<file path="config.mk">
export PLATFORM = ihp-sg13g2
export DESIGN_NAME = uart_rx_ctrl
export DESIGN_NICKNAME = d
export VERILOG_FILES = /design/src/rtl/uart_pkg.sv /design/src/rtl/uart_rx_fifo.sv /design/src/rtl/uart_rx_ctrl.sv
export SDC_FILE = /design/constraint.sdc
export NUM_CORES = 1
export LEC_CHECK = 0
export BUFFER_PORTS_ARGS = -buffer_cell sg13g2_buf_2
export CORE_ASPECT_RATIO = 0.7
export CORE_UTILIZATION = 33
export CTS_CLUSTER_SIZE = 4
export DETAILED_ROUTE_END_ITERATION = 10
export HOLD_SLACK_MARGIN = 0.15
export PLACE_DENSITY = 0.59
export SETUP_SLACK_MARGIN = 0.1
export SKIP_CTS_REPAIR_TIMING = 1
export SLEW_MARGIN = 20
export SYNTH_ARGS = -nofsm -noshare
export SYNTH_HDL_FRONTEND = slang
export SYNTH_SLANG_ARGS = --single-unit
</file>
<file path="constraint.sdc">
create_clock -name clk -period 1.5 [get_ports clk]
set_input_delay 0.075 -clock clk [delete_from_list [all_inputs] [get_ports clk]]
set_output_delay 0.075 -clock clk [all_outputs]
set_load 0.02 [all_outputs]
</file>
<file path="src/rtl/uart_pkg.sv">
`default_nettype none
// +----------------------------------------------------------------------+
// | uart_pkg : shared state encoding and byte width for the UART receive  |
// | controller.                                                           |
// | Rev 1.0                                                               |
// +----------------------------------------------------------------------+
package uart_pkg;

    localparam int BYTE_W = 8;

    typedef enum logic [1:0] {
        ST_OFF   = 2'd0,
        ST_RUN   = 2'd1,
        ST_HOLD  = 2'd2,
        ST_BREAK = 2'd3
    } rx_state_t;

endpackage
`default_nettype wire

</file>
<file path="src/rtl/uart_rx_fifo.sv">
`default_nettype none
// +----------------------------------------------------------------------+
// | uart_rx_fifo : byte FIFO with separate occupancy count and            |
// | drop-on-full. A push into a full FIFO is accepted only with a pop.    |
// | Rev 1.0                                                               |
// +----------------------------------------------------------------------+
module uart_rx_fifo
    import uart_pkg::*;
#(
    parameter int DEPTH = 4,
    parameter int CW    = $clog2(DEPTH) + 1
) (
    input  logic              clk,
    input  logic              resetn,
    input  logic              wr_en,
    input  logic [BYTE_W-1:0] wr_data,
    input  logic              rd_req,
    output logic              rd_valid,
    output logic [BYTE_W-1:0] rd_data,
    output logic [CW-1:0]     count,
    output logic              pushed,
    output logic              popped,
    output logic              dropped
);

    localparam int AW = $clog2(DEPTH);

    logic [BYTE_W-1:0] r_mem [DEPTH];
    logic [AW-1:0]     r_wr_ptr;
    logic [AW-1:0]     r_rd_ptr;
    logic [CW-1:0]     r_count;

    logic w_empty;
    logic w_full;

    assign w_empty = (r_count == '0);
    assign w_full  = (r_count == CW'(DEPTH));

    // A full FIFO still takes a byte when the head leaves in the same cycle.
    assign popped  = rd_req & ~w_empty;
    assign pushed  = wr_en & (~w_full | popped);
    assign dropped = wr_en & w_full & ~popped;

    always_ff @(posedge clk or negedge resetn) begin
        if (!resetn) begin
            r_wr_ptr <= '0;
            r_rd_ptr <= '0;
            r_count  <= '0;
            for (int i = 0; i < DEPTH; i++) begin
                r_mem[i] <= '0;
            end
        end else begin
            if (pushed) begin
                r_mem[r_wr_ptr] <= wr_data;
                r_wr_ptr        <= r_wr_ptr + AW'(1);
            end
            if (popped) begin
                r_rd_ptr <= r_rd_ptr + AW'(1);
            end
            if (pushed && !popped) begin
                r_count <= r_count + CW'(1);
            end else if (popped && !pushed) begin
                r_count <= r_count - CW'(1);
            end
        end
    end

    assign rd_valid = ~w_empty;
    assign rd_data  = w_empty ? '0 : r_mem[r_rd_ptr];
    assign count    = r_count;

endmodule
`default_nettype wire

</file>
<file path="src/rtl/uart_rx_ctrl.sv">
`default_nettype none
// +----------------------------------------------------------------------+
// | uart_rx_ctrl : receive-enable flow control, BREAK handling, sticky    |
// | overrun/break flags and idle timeout in front of a byte FIFO.         |
// | Rev 1.0                                                               |
// +----------------------------------------------------------------------+
module uart_rx_ctrl
    import uart_pkg::*;
#(
    parameter int FIFO_DEPTH   = 4,
    parameter int IDLE_TIMEOUT = 1024,
    parameter int BREAK_GAP    = 256,
    parameter int CW           = $clog2(FIFO_DEPTH) + 1
) (
    input  logic              clk,
    input  logic              resetn,
    input  logic              ctrl_en,
    input  logic              clr_status,
    input  logic              rx_valid,
    input  logic              rx_break,
    input  logic [BYTE_W-1:0] rx_data,
    output logic              rx_en,
    input  logic              rd_req,
    output logic              rd_valid,
    output logic [BYTE_W-1:0] rd_data,
    output logic [CW-1:0]     fifo_count,
    output logic              overrun,
    output logic              break_det,
    output logic              idle_irq
);

    localparam logic [15:0] c_gap_load  = 16'(BREAK_GAP - 1);
    localparam logic [15:0] c_idle_trip = 16'(IDLE_TIMEOUT);

    rx_state_t   r_state;
    logic [15:0] r_gap;
    logic [15:0] r_idle;
    logic        r_idle_irq;
    logic        r_overrun;
    logic        r_break_det;

    logic        w_brk;
    logic        w_wr;
    logic        w_pushed;
    logic        w_popped;
    logic        w_dropped;
    logic        w_idle_clr;
    logic [15:0] w_idle_next;

    assign w_brk = rx_valid & rx_break & (rx_data == '0);
    assign w_wr  = rx_valid & ~w_brk;

    uart_rx_fifo #(
        .DEPTH (FIFO_DEPTH),
        .CW    (CW)
    ) u_fifo (
        .clk      (clk),
        .resetn   (resetn),
        .wr_en    (w_wr),
        .wr_data  (rx_data),
        .rd_req   (rd_req),
        .rd_valid (rd_valid),
        .rd_data  (rd_data),
        .count    (fifo_count),
        .pushed   (w_pushed),
        .popped   (w_popped),
        .dropped  (w_dropped)
    );

    always_ff @(posedge clk or negedge resetn) begin
        if (!resetn) begin
            r_state <= ST_OFF;
            r_gap   <= '0;
        end else begin
            case (r_state)
                ST_OFF: begin
                    if (ctrl_en) r_state <= ST_RUN;
                end
                ST_RUN: begin
                    if (w_brk) begin
                        r_state <= ST_BREAK;
                        r_gap   <= c_gap_load;
                    end else if (!ctrl_en) begin
                        r_state <= ST_OFF;
                    end else if (fifo_count >= CW'(FIFO_DEPTH - 1)) begin
                        r_state <= ST_HOLD;
                    end
                end
                ST_HOLD: begin
                    if (w_brk) begin
                        r_state <= ST_BREAK;
                        r_gap   <= c_gap_load;
                    end else if (!ctrl_en) begin
                        r_state <= ST_OFF;
                    end else if (fifo_count <= CW'(FIFO_DEPTH / 2)) begin
                        r_state <= ST_RUN;
                    end
                end
                ST_BREAK: begin
                    if (r_gap == '0) begin
                        r_state <= ctrl_en ? ST_RUN : ST_OFF;
                    end else begin
                        r_gap <= r_gap - 16'd1;
                    end
                end
                default: r_state <= ST_OFF;
            endcase
        end
    end

    assign rx_en = (r_state == ST_RUN);

    // Set events take priority over a coincident clear.
    always_ff @(posedge clk or negedge resetn) begin
        if (!resetn) begin
            r_overrun   <= 1'b0;
            r_break_det <= 1'b0;
        end else begin
            if (w_dropped)       r_overrun <= 1'b1;
            else if (clr_status) r_overrun <= 1'b0;
            if (w_brk)           r_break_det <= 1'b1;
            else if (clr_status) r_break_det <= 1'b0;
        end
    end

    assign w_idle_clr  = w_pushed | w_popped | ~rd_valid;
    assign w_idle_next = r_idle + 16'd1;

    // Saturation keeps the timer parked past the trip point, so one pulse per idle period.
    always_ff @(posedge clk or negedge resetn) begin
        if (!resetn) begin
            r_idle     <= '0;
            r_idle_irq <= 1'b0;
        end else if (w_idle_clr) begin
            r_idle     <= '0;
            r_idle_irq <= 1'b0;
        end else if (r_idle != 16'hFFFF) begin
            r_idle     <= w_idle_next;
            r_idle_irq <= (w_idle_next == c_idle_trip);
        end else begin
            r_idle_irq <= 1'b0;
        end
    end

    assign overrun   = r_overrun;
    assign break_det = r_break_det;
    assign idle_irq  = r_idle_irq;

endmodule
`default_nettype wire

</file>
==> results.md <==
- Clk buf depth: 2
- Worst EP arrival: around 1.5 ns
- DR WL Metal3: around 6500 um
- Fillers: 1303
- Die area: 34500 sq um
- GRT Util Overall: between 5 and 6%
- Peak supply drop: roughly 25 mV
- Power Density: 952 nW/um^2
- Clock share of power: 27.7%
- P_sw: 1.91 mW
- Synth area leaders: dfrbpq_1, mux2_1, mux4_1, nand3_1, a21oi_1
- Clk slew on worst S/H paths: around 0.030 ns
- CTS buffer count: 17
- Pleak: 869 nW
- DRT antenna net count: 0
- Switch share: a little under a quarter
- Kind of critical path: primary input to flip-flop
- Wire length on Metal4: roughly 140 um
- CP Buf/Inv Count: 3
- #FFs+latches synth: 76
- Largest net degree at the start of global routing: 17
- Cell area after layout: 8700 sq um
- Final setup vio count: 0
- Ports: 31
- First-pass GRT wire length: 20300 um
- Fin worst setup slack: approximately 0.22 ns
- Internal power: approximately 6.4 mW
- Yosys top cell area share: 50.0%
- Die width: approximately 210 um
- CP delay by family, top: simple AND/OR/NAND/NOR gates
- Antenna Cells: 0
- Post-synth cell types: 38
- Fmax: just under 0.8 GHz
- CTS tree: done
- Setup WS pre-CTS: 0.0437 ns
- DP HPWL: 9370 um
- Layout area overhead: 16.9%
- Post-layout minimum cycle time: 1.28 ns
- Logic pwr share: between 20% and 30%
- Worst skew pair latency: roughly 0.30 ns
- Hold crit path type: primary input to flip-flop
- Starting Density: between 30% and 40%
- Total grt overflow: 0
- Port Buf Inserts: 30
- DRC: 0
- WHS: around 0.2 ns
- Crit-path max cell delay: between 0.3 and 0.4 ns
- Register share of total power: roughly half
- Post-layout power: a little over 8 mW
- Yosys warns: 1
- Largest area contributor in the netlist: dfrbpq_1
- Setup crit end kind: flip-flop
- Wl on Metal2: 6220 um
- Avg Vias per Cell: between 6 and 7
- Status: complete, but fails checks
- Critical path required time: between 1.5 and 2 ns
- Final hold violations: 0
- Max cap viols: 0
- Vias in the first global route: 3247
- # rows: 32
- CTS Root Buffer Type: buf_8
- Tap Count: 0
- Post-synth net total: between 400 and 500
- Max Slew Vio Count: 0
- Violated checks: fanout limit
- CTS HTree Levels: 4
- Clock Sinks: 76
- Initial antenna violation count: 0
- Mean Syn Cell Area: approximately 19 sq um
- Relative slew slack: roughly 84%
- Core area: roughly 22000 sq um
- Global placer's final weighted congestion: roughly 0.46
- Mapped Cells: 396
- DRT Wirelength: 12800 um
- Worst setup SP type: primary input
- Slowest cell on crit path: nand2_1
- Final Net Count: 486
- Share of cells above drive strength 1: around 16%
- Cell area after placement: 7660 sq um
- Clock Skew: approximately 0.0062 ns
- CP Cell Sequence: dlygate4sd3_1 > buf_2 > inv_1 > nand3_1 > and3_1 > nand2_1 > mux2_1
- Detailed Routing Iterations Pass 1: 4
- Max-fanout violation count: 1
- Post-synthesis sequential area ratio: roughly half
- Worst slew pin tran: 0.411 ns
- RSZ-0062 raised after global routing: no
- Post-DR wirelength/cell: approximately 27 um
- Period utilization: a little under nine tenths
- Die height: about 160 um
- Number of DRC markers in iteration 0: between 90 and 100
- Setup TNS: 0 ns
- Via count: slightly above 3000
- Area of the mapped netlist: roughly 7400 sq um
- CP max FO: 8
## logic make-up after synthesis
group,after synthesis,synth area share (%)
AOI/OAI and AO/OA,51,6.90
xor gates and xnor gates,11,2.15
buffers and inverters,51,6.24
DFF,76,50.0
muxes,48,13.8
and+or+nand+nor,159,20.8
## cells in the mapped netlist (all sizes together)
cell type	instances
inv	19
or4	1
nor2	29
nor2b	16
nand4	13
or3	4
or2	3
nor4	4
and4	3
nand2b	7
and2	4
mux2	40
mux4	8
nor3	16
xnor2	7
nand2	23
a21oi	21
nand3	24
a22oi	3
buf	32
xor2	4
o21ai	19
nand3b	8
a21o	5
dfrbpq	76
and3	4
a221oi	3
## worst reg2reg max path: stages, from the launching register on
cell and delay, ns:
dfrbpq_1 0.21, nand4_1 0.23, nor3_2 0.26, buf_1 0.20, nand3_1 0.13, nor2_1 0.08, nor3_1 0.05
## sequential cells by signal, indices dropped and copies added (netlist names)
signal and cells:
r_state 2, u_fifo.r_wr_ptr 2, u_fifo.r_rd_ptr 2, u_fifo.count 3, break_det 1, r_gap 16, r_idle 16, u_fifo.r_mem 32
idle_irq 1, overrun 1
## placed cells by master (no fill, tap or decap), drive strengths merged, types with 5 or more instances in the layout
master / instances
nand3: 24
inv: 23
o21ai: 19
mux2: 40
buf: 92
nand2: 23
dlygate4sd3: 13
a21oi: 21
nand3b: 8
nand2b: 7
nand4: 13
a21o: 5
nor2b: 16
nor3: 16
nor2: 29
mux4: 8
dfrbpq: 76
xnor2: 7
## worst paths after layout
path / start / end / slack, ns / cells past startpoint
max in group asynchronous: resetn / u_fifo.r_mem[14] / 0.60 / 4
hold reg to reg: r_gap[15] / r_gap[15] / 0.29 / 2
hold / removal: rx_break / r_gap[3] / 0.20 / 4
min in group asynchronous: resetn / r_gap[10] / 0.43 / 2
setup reg to reg: r_idle[3] / r_idle[11] / 0.23 / 6
setup / recovery: rd_req / u_fifo.r_mem[30] / 0.22 / 7
## final cells by class
cell class,instances,area (sq um),area share [%]
repair buffers,88,836,9.62
clock inverters,4,21.8,0.250
multi-input cells,269,3260,37.5
clock buffers,17,749,8.61
flip-flops and latches,76,3720,42.8
inverters,19,103,1.19
## per-stage QoR
| stage | util (%) | instances |
|---|---|---|
| final | 40.2 | 473 |
| after global routing | 40.2 | 473 |
| after CTS | 38.9 | 456 |
| after detailed placement | 35.4 | 435 |
| after global placement | 35.4 | 435 |
| after floorplan | - | 396 |
## metal layers
| metal | share of wire (%) | GRT usage (%) |
|---|---|---|
| Metal2 | 48 | 10.8 |
| Metal3 | 50 | 9.70 |
| Metal4 | 1.1 | 0 |
| Metal5 | 0 | 0 |
## power groups by stage
stage          Clock, mW  Combinational [mW]  Sequential, mW
2_1_floorplan          0                1.57            3.86
3_5_place_dp           0                1.94            4.04
6_report            2.29                1.97            4.02
5_1_grt             2.40                2.16            4.08
4_1_cts             2.31                1.95            4.02
3_3_place_gp           0                1.93            4.03
Power figures use the tool's default switching activity.
